===== src/rtl/irq_pkg.sv =====
// Shared types and constants for the 4-line interrupt controller.
package irq_pkg;

  localparam int IRQ_LINES = 4;
  localparam int IRQ_ID_W  = 2;

  typedef enum logic [1:0] {
    IRQ_IDLE    = 2'd0,
    IRQ_REQ     = 2'd1,
    IRQ_SERVICE = 2'd2
  } irq_state_t;

endpackage


===== src/rtl/priority_encoder.sv =====
// 4-to-2 priority encoder: line 3 has the highest priority; valid flags any request.
module priority_encoder
  import irq_pkg::*;
(
  input  logic [IRQ_LINES-1:0] req,
  output logic [IRQ_ID_W-1:0]  id,
  output logic                 valid
);

  // Highest-index set bit wins.
  always_comb begin
    id    = 2'd0;
    valid = (req != '0);
    if (req[3])      id = 2'd3;
    else if (req[2]) id = 2'd2;
    else if (req[1]) id = 2'd1;
    else             id = 2'd0;
  end

endmodule


===== src/rtl/irq_ctrl4.sv =====
// 4-line interrupt controller: synchronise, latch pending (edge or level),
// mask, arbitrate and hand the winner to the CPU via req/ack/eoi.
module irq_ctrl4
  import irq_pkg::*;
#(
  parameter int                   SYNC_STAGES = 2,
  parameter logic [IRQ_LINES-1:0] EDGE_MASK   = 4'b0000
) (
  input  logic                 clk,
  input  logic                 rst_n,
  input  logic [IRQ_LINES-1:0] irq_in,
  input  logic [IRQ_LINES-1:0] mask,
  input  logic                 irq_ack,
  input  logic                 eoi,
  output logic                 irq_req,
  output logic [IRQ_ID_W-1:0]  irq_id,
  output logic                 busy,
  output logic [IRQ_LINES-1:0] pending
);

  logic [SYNC_STAGES-1:0][IRQ_LINES-1:0] sync_q;
  logic [IRQ_LINES-1:0] sync_s;
  logic [IRQ_LINES-1:0] prev_q;
  logic [IRQ_LINES-1:0] pend_q;
  logic [IRQ_LINES-1:0] pend_next;
  logic [IRQ_LINES-1:0] ack_clr;
  logic [IRQ_LINES-1:0] eligible;
  logic [IRQ_ID_W-1:0]  win_id;
  logic                 win_valid;
  logic                 ack_take;
  irq_state_t           state;
  irq_state_t           next_state;
  logic [IRQ_ID_W-1:0]  next_id;

  assign sync_s   = sync_q[SYNC_STAGES-1];
  assign ack_take = (state == IRQ_REQ) && irq_ack;
  assign ack_clr  = ack_take ? (IRQ_LINES'(1) << irq_id) : '0;
  // Edge lines: a fresh edge beats a simultaneous ack clear. Level lines track s.
  assign pend_next = (EDGE_MASK & ((sync_s & ~prev_q) | (pend_q & ~ack_clr)))
                   | (~EDGE_MASK & sync_s);
  assign eligible = pend_q & ~mask;
  assign pending  = pend_q;

  // Synchroniser chain, previous-value flop and pending register.
  always_ff @(posedge clk or negedge rst_n) begin
    if (!rst_n) begin
      sync_q <= '0;
      prev_q <= '0;
      pend_q <= '0;
    end else begin
      if (SYNC_STAGES > 1) sync_q <= {sync_q[SYNC_STAGES-2:0], irq_in};
      else                 sync_q <= irq_in;
      prev_q <= sync_s;
      pend_q <= pend_next;
    end
  end

  priority_encoder u_prio (
    .req   (eligible),
    .id    (win_id),
    .valid (win_valid)
  );

  // Next-state and id latch: the id is frozen from REQ until the next IDLE arbitration.
  always_comb begin
    next_state = state;
    next_id    = irq_id;
    case (state)
      IRQ_IDLE: begin
        if (win_valid) begin
          next_state = IRQ_REQ;
          next_id    = win_id;
        end
      end
      IRQ_REQ: begin
        if (irq_ack) next_state = IRQ_SERVICE;
      end
      IRQ_SERVICE: begin
        if (eoi) next_state = IRQ_IDLE;
      end
      default: next_state = IRQ_IDLE;
    endcase
  end

  // State, id and registered CPU-facing outputs.
  always_ff @(posedge clk or negedge rst_n) begin
    if (!rst_n) begin
      state   <= IRQ_IDLE;
      irq_id  <= '0;
      irq_req <= 1'b0;
      busy    <= 1'b0;
    end else begin
      state   <= next_state;
      irq_id  <= next_id;
      irq_req <= (next_state == IRQ_REQ);
      busy    <= (next_state == IRQ_SERVICE);
    end
  end

endmodule


===== config.mk =====
export PLATFORM = asap7
export DESIGN_NAME = irq_ctrl4
export DESIGN_NICKNAME = d
export VERILOG_FILES = /design/src/rtl/irq_pkg.sv /design/src/rtl/priority_encoder.sv /design/src/rtl/irq_ctrl4.sv
export SDC_FILE = /design/constraint.sdc
export NUM_CORES = 1
export LEC_CHECK = 0
export ABC_AREA = 1
export BUFFER_PORTS_ARGS = -buffer_cell BUFx4_ASAP7_75t_R
export CAP_MARGIN = 20
export CORE_MARGIN = 3
export CORE_UTILIZATION = 50
export CORNER = BC
export DETAILED_ROUTE_END_ITERATION = 8
export PLACE_DENSITY_LB_ADDON = 0.15
export SLEW_MARGIN = 40
export SYNTH_ARGS = -nofsm -noshare
export SYNTH_HDL_FRONTEND = slang
export SYNTH_SLANG_ARGS = --single-unit

===== constraint.sdc =====
# times in ps, capacitances in fF
create_clock -name clk -period 150 [get_ports clk]
set_clock_uncertainty 5 [all_clocks]
set_input_delay 22.5 -clock clk [delete_from_list [all_inputs] [get_ports clk]]
set_output_delay 22.5 -clock clk [all_outputs]
set_load 2 [all_outputs]

===== asap7_excerpts/config.mk =====
# Some lines of asap7/config.mk
# The design's config.mk overrides what is set with ?=.
export DONT_USE_CELLS          = *x1p*_ASAP7* *xp*_ASAP7*
export DONT_USE_CELLS          += SDF* ICG*
export IO_PLACER_H             ?= M4
export IO_PLACER_V             ?= M5
export MIN_ROUTING_LAYER       ?= M2
export MIN_CLK_ROUTING_LAYER   ?= M4
export MAX_ROUTING_LAYER       ?= M7

===== asap7_excerpts/tech.lef =====
# Some lines of asap7/lef/asap7_tech_1x_201209.lef
LAYER M1
  TYPE ROUTING ;
  DIRECTION VERTICAL ;
  PITCH 0.036 ;
  WIDTH 0.018 ;
END M1
LAYER M2
  TYPE ROUTING ;
  DIRECTION HORIZONTAL ;
  WIDTH 0.018 ;
  PITCH 0.045 0.036 ;
END M2
LAYER M3
  TYPE ROUTING ;
  DIRECTION VERTICAL ;
  PITCH 0.036 ;
  WIDTH 0.018 ;
END M3
LAYER M4
  TYPE ROUTING ;
  DIRECTION HORIZONTAL ;
  PITCH 0.048 ;
  WIDTH 0.024 ;
END M4
LAYER M5
  TYPE ROUTING ;
  DIRECTION VERTICAL ;
  PITCH 0.048 ;
  WIDTH 0.024 ;
END M5
LAYER M6
  TYPE ROUTING ;
  DIRECTION HORIZONTAL ;
  PITCH 0.064 ;
  WIDTH 0.032 ;
END M6
LAYER M7
  TYPE ROUTING ;
  DIRECTION VERTICAL ;
  PITCH 0.064 ;
  WIDTH 0.032 ;
  TYPE ROUTING ;
  DIRECTION VERTICAL ;
END M7
# Some lines of asap7/lef/asap7sc7p5t_28_R_1x_220121a.lef
SITE asap7sc7p5t
  CLASS CORE ;
  SIZE 0.054 BY 0.270 ;
END asap7sc7p5t

===== asap7_excerpts/setRC.tcl =====
# Some lines of asap7/setRC.tcl
# kohm/um and fF/um, for estimates until the routed wires are extracted.
set_layer_rc -layer M2 -resistance 4.62311E-02 -capacitance 1.84542E-01
set_layer_rc -layer M3 -resistance 3.63251E-02 -capacitance 1.53955E-01
set_layer_rc -layer M4 -resistance 2.03083E-02 -capacitance 1.89434E-01
set_layer_rc -layer M5 -resistance 1.93005E-02 -capacitance 1.71593E-01
set_layer_rc -layer M6 -resistance 1.18619E-02 -capacitance 1.76146E-01
set_layer_rc -layer M7 -resistance 1.25311E-02 -capacitance 1.47030E-01
set_wire_rc -signal -resistance 3.23151E-02 -capacitance 1.73323E-01
set_wire_rc -clock -resistance 5.13971E-02 -capacitance 1.44549E-01

===== asap7_excerpts/cells.lib =====
/* Parts of the Liberty data used for synthesis and timing (excerpt, values as in the source). It
   holds, for a selection of cell families, the type with the most total area after synthesis. It
   also covers part of the worst setup path after synthesis. Some of that path's arcs have their
   delay table, in full. Where several tables fit an arc's edges, the slowest sets its delay; tables
   that set no delay on this path are left out. All files have the units and conditions of the
   first. Other cells, attributes and tables are omitted. */
/* asap7/lib/NLDM/asap7sc7p5t_INVBUF_RVT_FF_nldm_220122.lib.gz */
library (asap7sc7p5t_INVBUF_RVT_FF_nldm_211120) {
  delay_model : table_lookup;
  capacitive_load_unit (1,ff);
  leakage_power_unit : "1pW";
  time_unit : "1ps";
  voltage_unit : "1V";
  input_threshold_pct_fall : 50;
  input_threshold_pct_rise : 50;
  nom_temperature : 0;
  nom_voltage : 0.77;
  output_threshold_pct_fall : 50;
  output_threshold_pct_rise : 50;
  slew_lower_threshold_pct_fall : 10;
  slew_lower_threshold_pct_rise : 10;
  slew_upper_threshold_pct_fall : 90;
  slew_upper_threshold_pct_rise : 90;
  operating_conditions (PVT_0P77V_0C) {
    process : 1;
    temperature : 0;
    voltage : 0.77;
  }
  cell (INVx1_ASAP7_75t_R) {
    area : 0.04374;
    leakage_power () {
      value : 32.6162;
    }
    pin (Y) {
      direction : output;
      function : "!A";
      max_capacitance : 46.08;
    }
    pin (A) {
      direction : input;
      capacitance : 0.683716;
      rise_capacitance : 0.683678;
      fall_capacitance : 0.683716;
    }
  }
}
/* asap7/lib/NLDM/asap7sc7p5t_OA_RVT_FF_nldm_211120.lib.gz */
library (asap7sc7p5t_OA_RVT_FF_nldm_211120) {
  lu_table_template (delay_template_7x7_x1) {
    variable_1 : input_net_transition;
    variable_2 : total_output_net_capacitance;
  }
  cell (OAI21x1_ASAP7_75t_R) {
    area : 0.11664;
    leakage_power () {
      value : 91.5746;
    }
    pin (Y) {
      direction : output;
      function : "(!A1 * !A2) + (!B)";
      max_capacitance : 46.08;
      timing () {
        related_pin : "B";
        timing_sense : negative_unate;
        timing_type : combinational;
        when : "(!A1 * A2)";
        cell_rise (delay_template_7x7_x1) {
          index_1 ("5, 10, 20, 40, 80, 160, 320");
          index_2 ("0.72, 1.44, 2.88, 5.76, 11.52, 23.04, 46.08");
          values ( \
            "4.5153, 5.54415, 7.57303, 11.4357, 19.1459, 34.3898, 64.7947", \
            "5.77036, 7.0775, 9.24196, 13.1404, 20.8487, 36.113, 66.6582", \
            "7.50921, 9.28714, 12.1151, 16.6274, 24.3531, 39.5391, 69.91", \
            "9.86958, 12.2873, 16.1448, 22.1334, 31.2917, 46.626, 77.0045", \
            "13.2078, 16.3835, 21.5228, 29.6533, 41.9807, 60.5372, 91.1939", \
            "17.9193, 22.0923, 29.0096, 39.9201, 56.6237, 81.5074, 118.539", \
            "24.5461, 30.0234, 39.1347, 53.7712, 76.0547, 110.118, 159.793" \
          );
        }
      }
    }
    pin (A1) {
      direction : input;
      capacitance : 1.23921;
      rise_capacitance : 1.23921;
      fall_capacitance : 1.22492;
    }
    pin (A2) {
      direction : input;
      capacitance : 1.07892;
      rise_capacitance : 1.07761;
      fall_capacitance : 1.07892;
    }
    pin (B) {
      direction : input;
      capacitance : 1.37889;
      rise_capacitance : 1.37827;
      fall_capacitance : 1.37889;
    }
  }
}
/* asap7/lib/NLDM/asap7sc7p5t_SIMPLE_RVT_FF_nldm_211120.lib.gz */
library (asap7sc7p5t_SIMPLE_RVT_FF_nldm_250407) {
  lu_table_template (delay_template_7x7) {
    variable_1 : input_net_transition;
    variable_2 : total_output_net_capacitance;
  }
  cell (NAND3x1_ASAP7_75t_R) {
    area : 0.16038;
    pin (Y) {
      direction : output;
      function : "(!A) + (!B) + (!C)";
      max_capacitance : 46.08;
      timing () {
        related_pin : "B";
        timing_sense : negative_unate;
        timing_type : combinational;
        cell_fall (delay_template_7x7) {
          index_1 ("5, 10, 20, 40, 80, 160, 320");
          index_2 ("0.72, 1.44, 2.88, 5.76, 11.52, 23.04, 46.08");
          values ( \
            "6.46489, 7.92245, 10.7867, 16.4619, 27.7854, 50.3906, 95.598", \
            "7.39257, 9.00735, 11.9068, 17.6037, 28.9277, 51.5575, 96.7517", \
            "8.5827, 10.4548, 13.7875, 19.7356, 31.0854, 53.7185, 98.9277", \
            "9.99631, 12.3912, 16.458, 23.3216, 35.3422, 58.007, 103.246", \
            "10.968, 14.2238, 19.666, 28.327, 42.36, 66.5594, 111.866", \
            "10.3277, 14.9019, 22.3271, 34.0246, 52.087, 80.522, 128.941", \
            "6.11377, 12.363, 22.4742, 38.4342, 62.6784, 99.2801, 156.794" \
          );
        }
      }
    }
    pin (A) {
      direction : input;
      capacitance : 1.42068;
      rise_capacitance : 1.41627;
      fall_capacitance : 1.42068;
    }
    pin (B) {
      direction : input;
      capacitance : 1.38196;
      rise_capacitance : 1.38196;
      fall_capacitance : 1.33708;
    }
    pin (C) {
      direction : input;
      capacitance : 1.33341;
      rise_capacitance : 1.33341;
      fall_capacitance : 1.28371;
    }
  }
}
/* asap7/lib/NLDM/asap7sc7p5t_SEQ_RVT_FF_nldm_220123.lib */
library (asap7sc7p5t_SEQ_RVT_FF_nldm_220123) {
  lu_table_template (delay_template_7x7) {
    variable_1 : input_net_transition;
    variable_2 : total_output_net_capacitance;
  }
  cell (DFFASRHQNx1_ASAP7_75t_R) {
    area : 0.37908;
    leakage_power () {
      value : 190.671;
    }
    pin (QN) {
      direction : output;
      function : "IQN";
      max_capacitance : 46.08;
      timing () {
        related_pin : "CLK";
        timing_sense : non_unate;
        timing_type : rising_edge;
        cell_fall (delay_template_7x7) {
          index_1 ("5, 10, 20, 40, 80, 160, 320");
          index_2 ("0.72, 1.44, 2.88, 5.76, 11.52, 23.04, 46.08");
          values ( \
            "36.5224, 40.4407, 46.7566, 56.3899, 71.9257, 99.6584, 153.253", \
            "38.0546, 41.9779, 48.2945, 57.9249, 73.4601, 101.169, 154.744", \
            "40.8568, 44.7739, 51.0991, 60.73, 76.2625, 103.966, 157.508", \
            "45.0069, 48.9207, 55.2367, 64.8754, 80.4174, 108.155, 161.747", \
            "50.5199, 54.4289, 60.7485, 70.3828, 85.9414, 113.695, 167.257", \
            "57.7569, 61.6462, 67.9493, 77.5765, 93.1119, 120.851, 174.49", \
            "66.8251, 70.6945, 76.9778, 86.5942, 102.135, 129.85, 183.41" \
          );
        }
      }
    }
    pin (CLK) {
      direction : input;
      capacitance : 0.503152;
      rise_capacitance : 0.503152;
      fall_capacitance : 0.502958;
    }
    pin (D) {
      direction : input;
      capacitance : 0.623429;
      rise_capacitance : 0.623429;
      fall_capacitance : 0.620511;
    }
    pin (RESETN) {
      direction : input;
      capacitance : 0.802909;
      rise_capacitance : 0.802909;
      fall_capacitance : 0.800303;
    }
    pin (SETN) {
      direction : input;
      capacitance : 1.16446;
      rise_capacitance : 1.16211;
      fall_capacitance : 1.16446;
    }
    ff (IQN,IQNN) {
      clear : "!SETN";
      clocked_on : "CLK";
      next_state : "!D";
      preset : "!RESETN";
    }
  }
}

# [Yosys cells after proc, flatten, opt, wreduce, memory -nomap -nowiden]
# Index checks and enable logic that the tools add are counted.
[totals] elab_cells=23 register_bits=18 out_inout_bits=8
[classes] mux=7 reduce_logical=3 bitwise=2 eq_ne=4
[ops] operator="$mux 2" n=5
[ops] operator="$pmux 2 s3" n=1
[ops] operator="$and 4x4->4" n=1
[ops] operator="$eq 2x1->1 const B" n=2
[ops] operator="$eq 2x2->1 const B" n=2
[ops] operator="$not 4->4" n=1
[ops] operator="$reduce_bool 4->1" n=1
[ops] operator="$logic_not 2->1" n=1
[ops] operator="$reduce_and 2->1" n=1
[ops] operator="$mux 1" n=1

# [Longest topological paths before layout]
[logic_depth] word_depth=6 mapped_depth=5 depth_no_buf=5

# [Hierarchy]
# From an unflattened synthesis, not the netlist that was laid out.
[unflattened] cells_unflattened=58 hier_area_um2=9.200
[modules_own_cells] mod="irq_ctrl4" area_per_inst_um2=8.573 n_inst=1 cells_each=51 seq_area_each_um2=6.065
[modules_own_cells] mod="priority_encoder" area_per_inst_um2=0.627 n_inst=1 cells_each=7 seq_area_each_um2=0.000

# [Worst setup path before layout]
# Ideal clock, no wire load.
[synth_path] path_type="register -> register" startpoint="register, netlist name busy" endpoint="register irq_id[0]" period_less_slack_ps=122.6 n_path_buf=0 path_stages_with_launch=5 setup_ps=15.0 slack_ps=27.4 arrival_time_ps=102.6 path_cell_list="DFFASRHQNx1 > AND2x2 > OAI21x1 > NAND3x1 > NAND2x1"
[synth_lines] item="end signal: assignment" line_no="irq_ctrl4.sv:94" rtl="irq_id <= next_id;"
[synth_lines] item="end: declaration" line_no="irq_ctrl4.sv:16" rtl="output logic [IRQ_ID_W-1:0] irq_id,"

# [Final worst setup path]
[layout_path] startpoint="register pend_q[3], in the netlist pending[3]" endpoint="output pending[3]"
[layout_lines] item="start: declaration" line_no="irq_ctrl4.sv:24" rtl="logic [IRQ_LINES-1:0] pend_q;"
[layout_lines] item="start signal: assignment" line_no="irq_ctrl4.sv:54" rtl="pend_q <= pend_next;"
[layout_lines] item="end: declaration" line_no="irq_ctrl4.sv:18" rtl="output logic [IRQ_LINES-1:0] pending"
# No word-level cell between the ends.

# [Cells and area after synthesis, for the excerpt's cell types]
[synth_cells_by_type] lib_cell="DFFASRHQNx1" n=16 total_area_um2=6.065
[synth_cells_by_type] lib_cell="INVx1" n=19 total_area_um2=0.831
[synth_cells_by_type] lib_cell="OAI21x1" n=4 total_area_um2=0.467
[synth_cells_by_type] lib_cell="NAND3x1" n=1 total_area_um2=0.160
[synth_cells_by_type] lib_cell="other types (13)" n=20 total_area_um2=1.881
[synth_cells_by_type] lib_cell="total" n=60 total_area_um2=9.404

# [Worst setup path after synthesis, arc by arc]
# Ideal clock, no wire load.
[synth_launch] path_type="register -> register" launch_clock_arrival_ps=0.0
[synth_arcs] lib_cell="DFFASRHQNx1" arc="CLK to QN" edges="rise to fall" input_slew_ps=0.0 fanout=6 load_fF=4.64 cell_delay_ps=51.1 t_out_ps=51.1
[synth_arcs] lib_cell="AND2x2" arc="A to Y" edges="fall to fall" input_slew_ps=35.2 fanout=2 load_fF=2.76 cell_delay_ps=25.9 t_out_ps=77.1
[synth_arcs] lib_cell="OAI21x1" arc="B to Y" edges="fall to rise" input_slew_ps=11.2 fanout=2 load_fF=2.02 cell_delay_ps=8.2 t_out_ps=85.3
[synth_arcs] lib_cell="NAND3x1" arc="B to Y" edges="rise to fall" input_slew_ps=18.9 fanout=1 load_fF=1.08 cell_delay_ps=9.4 t_out_ps=94.7
[synth_arcs] lib_cell="NAND2x1" arc="B to Y" edges="fall to rise" input_slew_ps=11.9 fanout=1 load_fF=0.62 cell_delay_ps=7.9 t_out_ps=102.6
[synth_capture] arrival_time_ps=102.6 t_required_ps=130.0 slack_ps=27.4

==> metrics.md <==
| Metric | Value |
|---|---|
| Cell area after synthesis | 9.40 sq um |
| Number of global-route vias before repair | 632 |
| Filler instances | 81 |
| Antenna cell count | 0 |
| Wire length of the first global-routing pass | roughly 300 um |
| Total global routing overflow | 0 |
| Maximum number of pins on one net before global-route repair | 17 |
| Main area contributors after synthesis | DFFASRHQNx1_ASAP7_75t_R (64%), INVx1_ASAP7_75t_R (8.8%), OAI21x1_ASAP7_75t_R (5.0%) |
| Endpoint with the worst hold slack | busy$_DFF_PN0_ |
| Post-layout min period | 144 ps |
| Max-cap viol count | 0 |
| Cell count of the worst hold path | 3 |
| Peak fanout along the critical path | 2 |
| Placed wire-length estimate after detailed placement | between 150 and 200 um |
| Placed cell areas | 12.9 sq um |
| Final Max Slew Viols | 0 |
| Final wirelength | 186 um |
| Remaining antenna violation count | 0 |
| GPL Wtd Cong | ~0.45 |
| Number of rows created at floorplan | 15 |
| Final Hold Fails | 0 |
| Data arrival time of the critical path | 116 ps |
| Crit Path Class | register to output port |
| Number of remaining DRC errors | 0 |
| Setup slack at placement | 22.7 ps |
| Aggregate global-route resource usage | under 10% |
| Yosys top cell area share | 64.5% |
| Critical path, cell by cell | INVx4, BUFx4 |
| Total Die Area | 107 sq um |
| Synthesized instance count | 60 |
| Library cell occupying the most area in the post-synthesis netlist | DFFASRHQNx1_ASAP7_75t_R |
| Crit Reg-Reg Endpoint | irq_id[0]$_DFFE_PN0P_ |
| Area of all placed cells without fillers | between 10 and 15 sq um |
| Worst-skew pair later-pin latency | 31 ps |
| Final Worst Setup Slack | 6.11 ps |
| Critical path's slowest cell | DFFASRHQNx1_ASAP7_75t_R |
| Setup Total Neg Slack | 0 ps |
| Internal reg-to-reg setup slack | 21 ps |
| Number of vias per cell after detailed routing | about 4.5 |
| Total I/O pin count | 20 |
| Reg clk slew, reported paths | 19 ps |
| Number of buffers inserted by port buffering | 19 |
| Total of endpoints with negative setup slack in the final report | 0 |
| Period Utilization, post-route | 95.9% |
| Die width | roughly 10 um |
| Max transition margin | between 80% and 90% |
| Number of register bits inferred by synthesis | 16 |
| Reg2Reg Depth | 5 |
| Starting Density | between 50 and 60% |
| TritonCTS clock tree | built |
| Vertical extent of the die | 10.3 um |
| Critical Path RT | 123 ps |
| Origin of the worst min-delay path | eoi |
| Layout cell share with drive strength beyond 1 | a little under two fifths |
| Power per cell area | 34500 mW/mm^2 |
| Starting DRT DRC Count | 12 |
| Combined area of the multi-input logic cells | 2.22 sq um |
| Capturing element type of the critical path | output port |
| Crit start category | register |
| Class of the tightest hold or removal check | input port to register |
| Post-synthesis to final-layout area growth | 50.9% |
| CP peak stage delay | 55 ps |
| Placeable core area | between 15 and 20 sq um |
| Setup repair after global routing missed its margin | no |
| Bufs on Longest Clock Path | 2 |
| Number of nets in the final layout | 123 |
| Transition time at the pin with the least slew margin | 52.1 ps |
| Run status | complete, no violations |
| Overall via count from detail_route | ~630 |
| Sequential standard cell area | 6.07 sq um |
| Peak clock frequency supported by timing | 6950 MHz |
| Syn avg cell area | 0.157 sq um |
| Number of H-tree branching levels | 1 |
| Yosys warns | 1 |
| Worst vdd rail ir drop | roughly 11 mV |
| Clock sink count | 16 |
| Launching point of the worst reg2reg path | irq_req$_DFF_PN0_ |
| Number of buffers inserted during clock tree synthesis | 3 |
| Initial DRT Pass Iterations | 2 |
| Number of distinct library cells after synthesis | 17 |
| Leak Pwr | about 0.0062 uW |
| Sequential element share of the synthesized area | 64.5% |
| Clock Root Buffer | BUFx2_ASAP7_75t_R |
| Post-DR wirelength/cell | 1.33 um |
-- layout by cell type, fill, tap and decap left out --
cell type	n
DFFASRHQNx1_ASAP7_75t_R	16
TIEHIx1_ASAP7_75t_R	16
AND3x1_ASAP7_75t_R	2
INVx4_ASAP7_75t_R	1
NAND3x1_ASAP7_75t_R	1
OR3x2_ASAP7_75t_R	1
BUFx8_ASAP7_75t_R	1
AND2x2_ASAP7_75t_R	1
INVx1_ASAP7_75t_R	19
BUFx2_ASAP7_75t_R	13
AO21x1_ASAP7_75t_R	2
BUFx4f_ASAP7_75t_R	1
OAI21x1_ASAP7_75t_R	4
NAND2x2_ASAP7_75t_R	1
NOR2x2_ASAP7_75t_R	1
INVx2_ASAP7_75t_R	1
NOR2x1_ASAP7_75t_R	4
NAND2x1_ASAP7_75t_R	2
BUFx4_ASAP7_75t_R	18
INVx5_ASAP7_75t_R	1
AOI21x1_ASAP7_75t_R	2
BUFx3_ASAP7_75t_R	2
-- logic make-up after synthesis --
family	synth area share [%]
other	0.465
flip-flops	64.5
AND/OR/NAND/NOR	14.3
AO/OA/AOI/OAI	9.30
buffers and inverters	11.5
-- layout make-up --
| type | instances | area share (%) |
|---|---|---|
| clock buffer | 4 | 2.77 |
| multi-input combinational | 21 | 15.6 |
| inverter | 22 | 7.61 |
| tie | 16 | 4.93 |
| sequential | 16 | 42.8 |
| tap | 30 | 6.17 |
| timing repair buffer | 31 | 20.1 |
-- per-layer routing --
| metal | part of all wire (%) | GRT usage [%] | wire length [um] |
|---|---|---|---|
| M2 | 30 | 3.71 | 56 |
| M3 | 45 | 4.06 | 84 |
| M4 | 16 | 2.26 | 30 |
| M7 | 0 | 0 | 0 |
| M6 | 0 | 0 | 0 |
| M5 | 8.1 | 1.12 | 15 |
-- worst max path at each step --
stage,start,to,slack [ps],cells after the start
after floorplan,busy$_DFF_PN0_,irq_id[0]$_DFFE_PN0P_,27,4
after global placement,busy$_DFF_PN0_,irq_req$_DFF_PN0_,25,3
after detailed placement,busy$_DFF_PN0_,irq_req$_DFF_PN0_,23,3
after CTS,busy$_DFF_PN0_,busy,1,2
after global routing,busy$_DFF_PN0_,busy,1,2
final,pending[3]$_DFF_PN0_,pending[3],6,2
-- synth_stat cells --
cell	n
NAND3x1_ASAP7_75t_R	1
INVx2_ASAP7_75t_R	1
AOI21x1_ASAP7_75t_R	2
NAND2x2_ASAP7_75t_R	1
INVx4_ASAP7_75t_R	1
OAI21x1_ASAP7_75t_R	4
DFFASRHQNx1_ASAP7_75t_R	16
OR3x2_ASAP7_75t_R	1
NOR2x2_ASAP7_75t_R	1
AND3x1_ASAP7_75t_R	2
NOR2x1_ASAP7_75t_R	4
INVx5_ASAP7_75t_R	1
NAND2x1_ASAP7_75t_R	2
INVx1_ASAP7_75t_R	19
TIEHIx1_ASAP7_75t_R	1
AND2x2_ASAP7_75t_R	1
AO21x1_ASAP7_75t_R	2
-- critical path, delay by kind of cell (launching register included) --
kind,cells,cell delay [ps]
DFF,1,55
buffers and inverters,2,30
-- registers in the layout, summed over array words and instances (netlist names) --
name,count
pend_next,4
irq_req,1
sync_q,4
irq_id,2
pending,4
busy,1
-- metrics by stage --
step                power, uW  std cells  utilization (%)  hold slack, ps
floorplan                 303         75                -           0.597
global placement          366        124             74.5            23.8
detailed placement        368        124             74.5            23.8
CTS                       477        138             81.0            4.67
global route              508        140             82.1            3.56
finish                    489        140             82.1            5.71
-- where the power goes --
| group | leakage (uW) | internal, uW | switching (uW) |
|---|---|---|---|
| Sequential | 0.00189 | 169 | 18.6 |
| Combinational | 0.00408 | 102 | 94.2 |
| Clock | 0.000283 | 56.9 | 48.5 |
-- timing repair --
| item | in CTS | in global routing |
|---|---|---|
| setup buffers | 0 | 2 |
| gates resized for setup | 0 | 1 |
| hold buffers | 10 | 0 |
| setup endpoints to repair | 0 | 2 |
| endpoints found under the hold margin | 20 | 0 |
No activity file was read; power rests on OpenSTA's default activity.
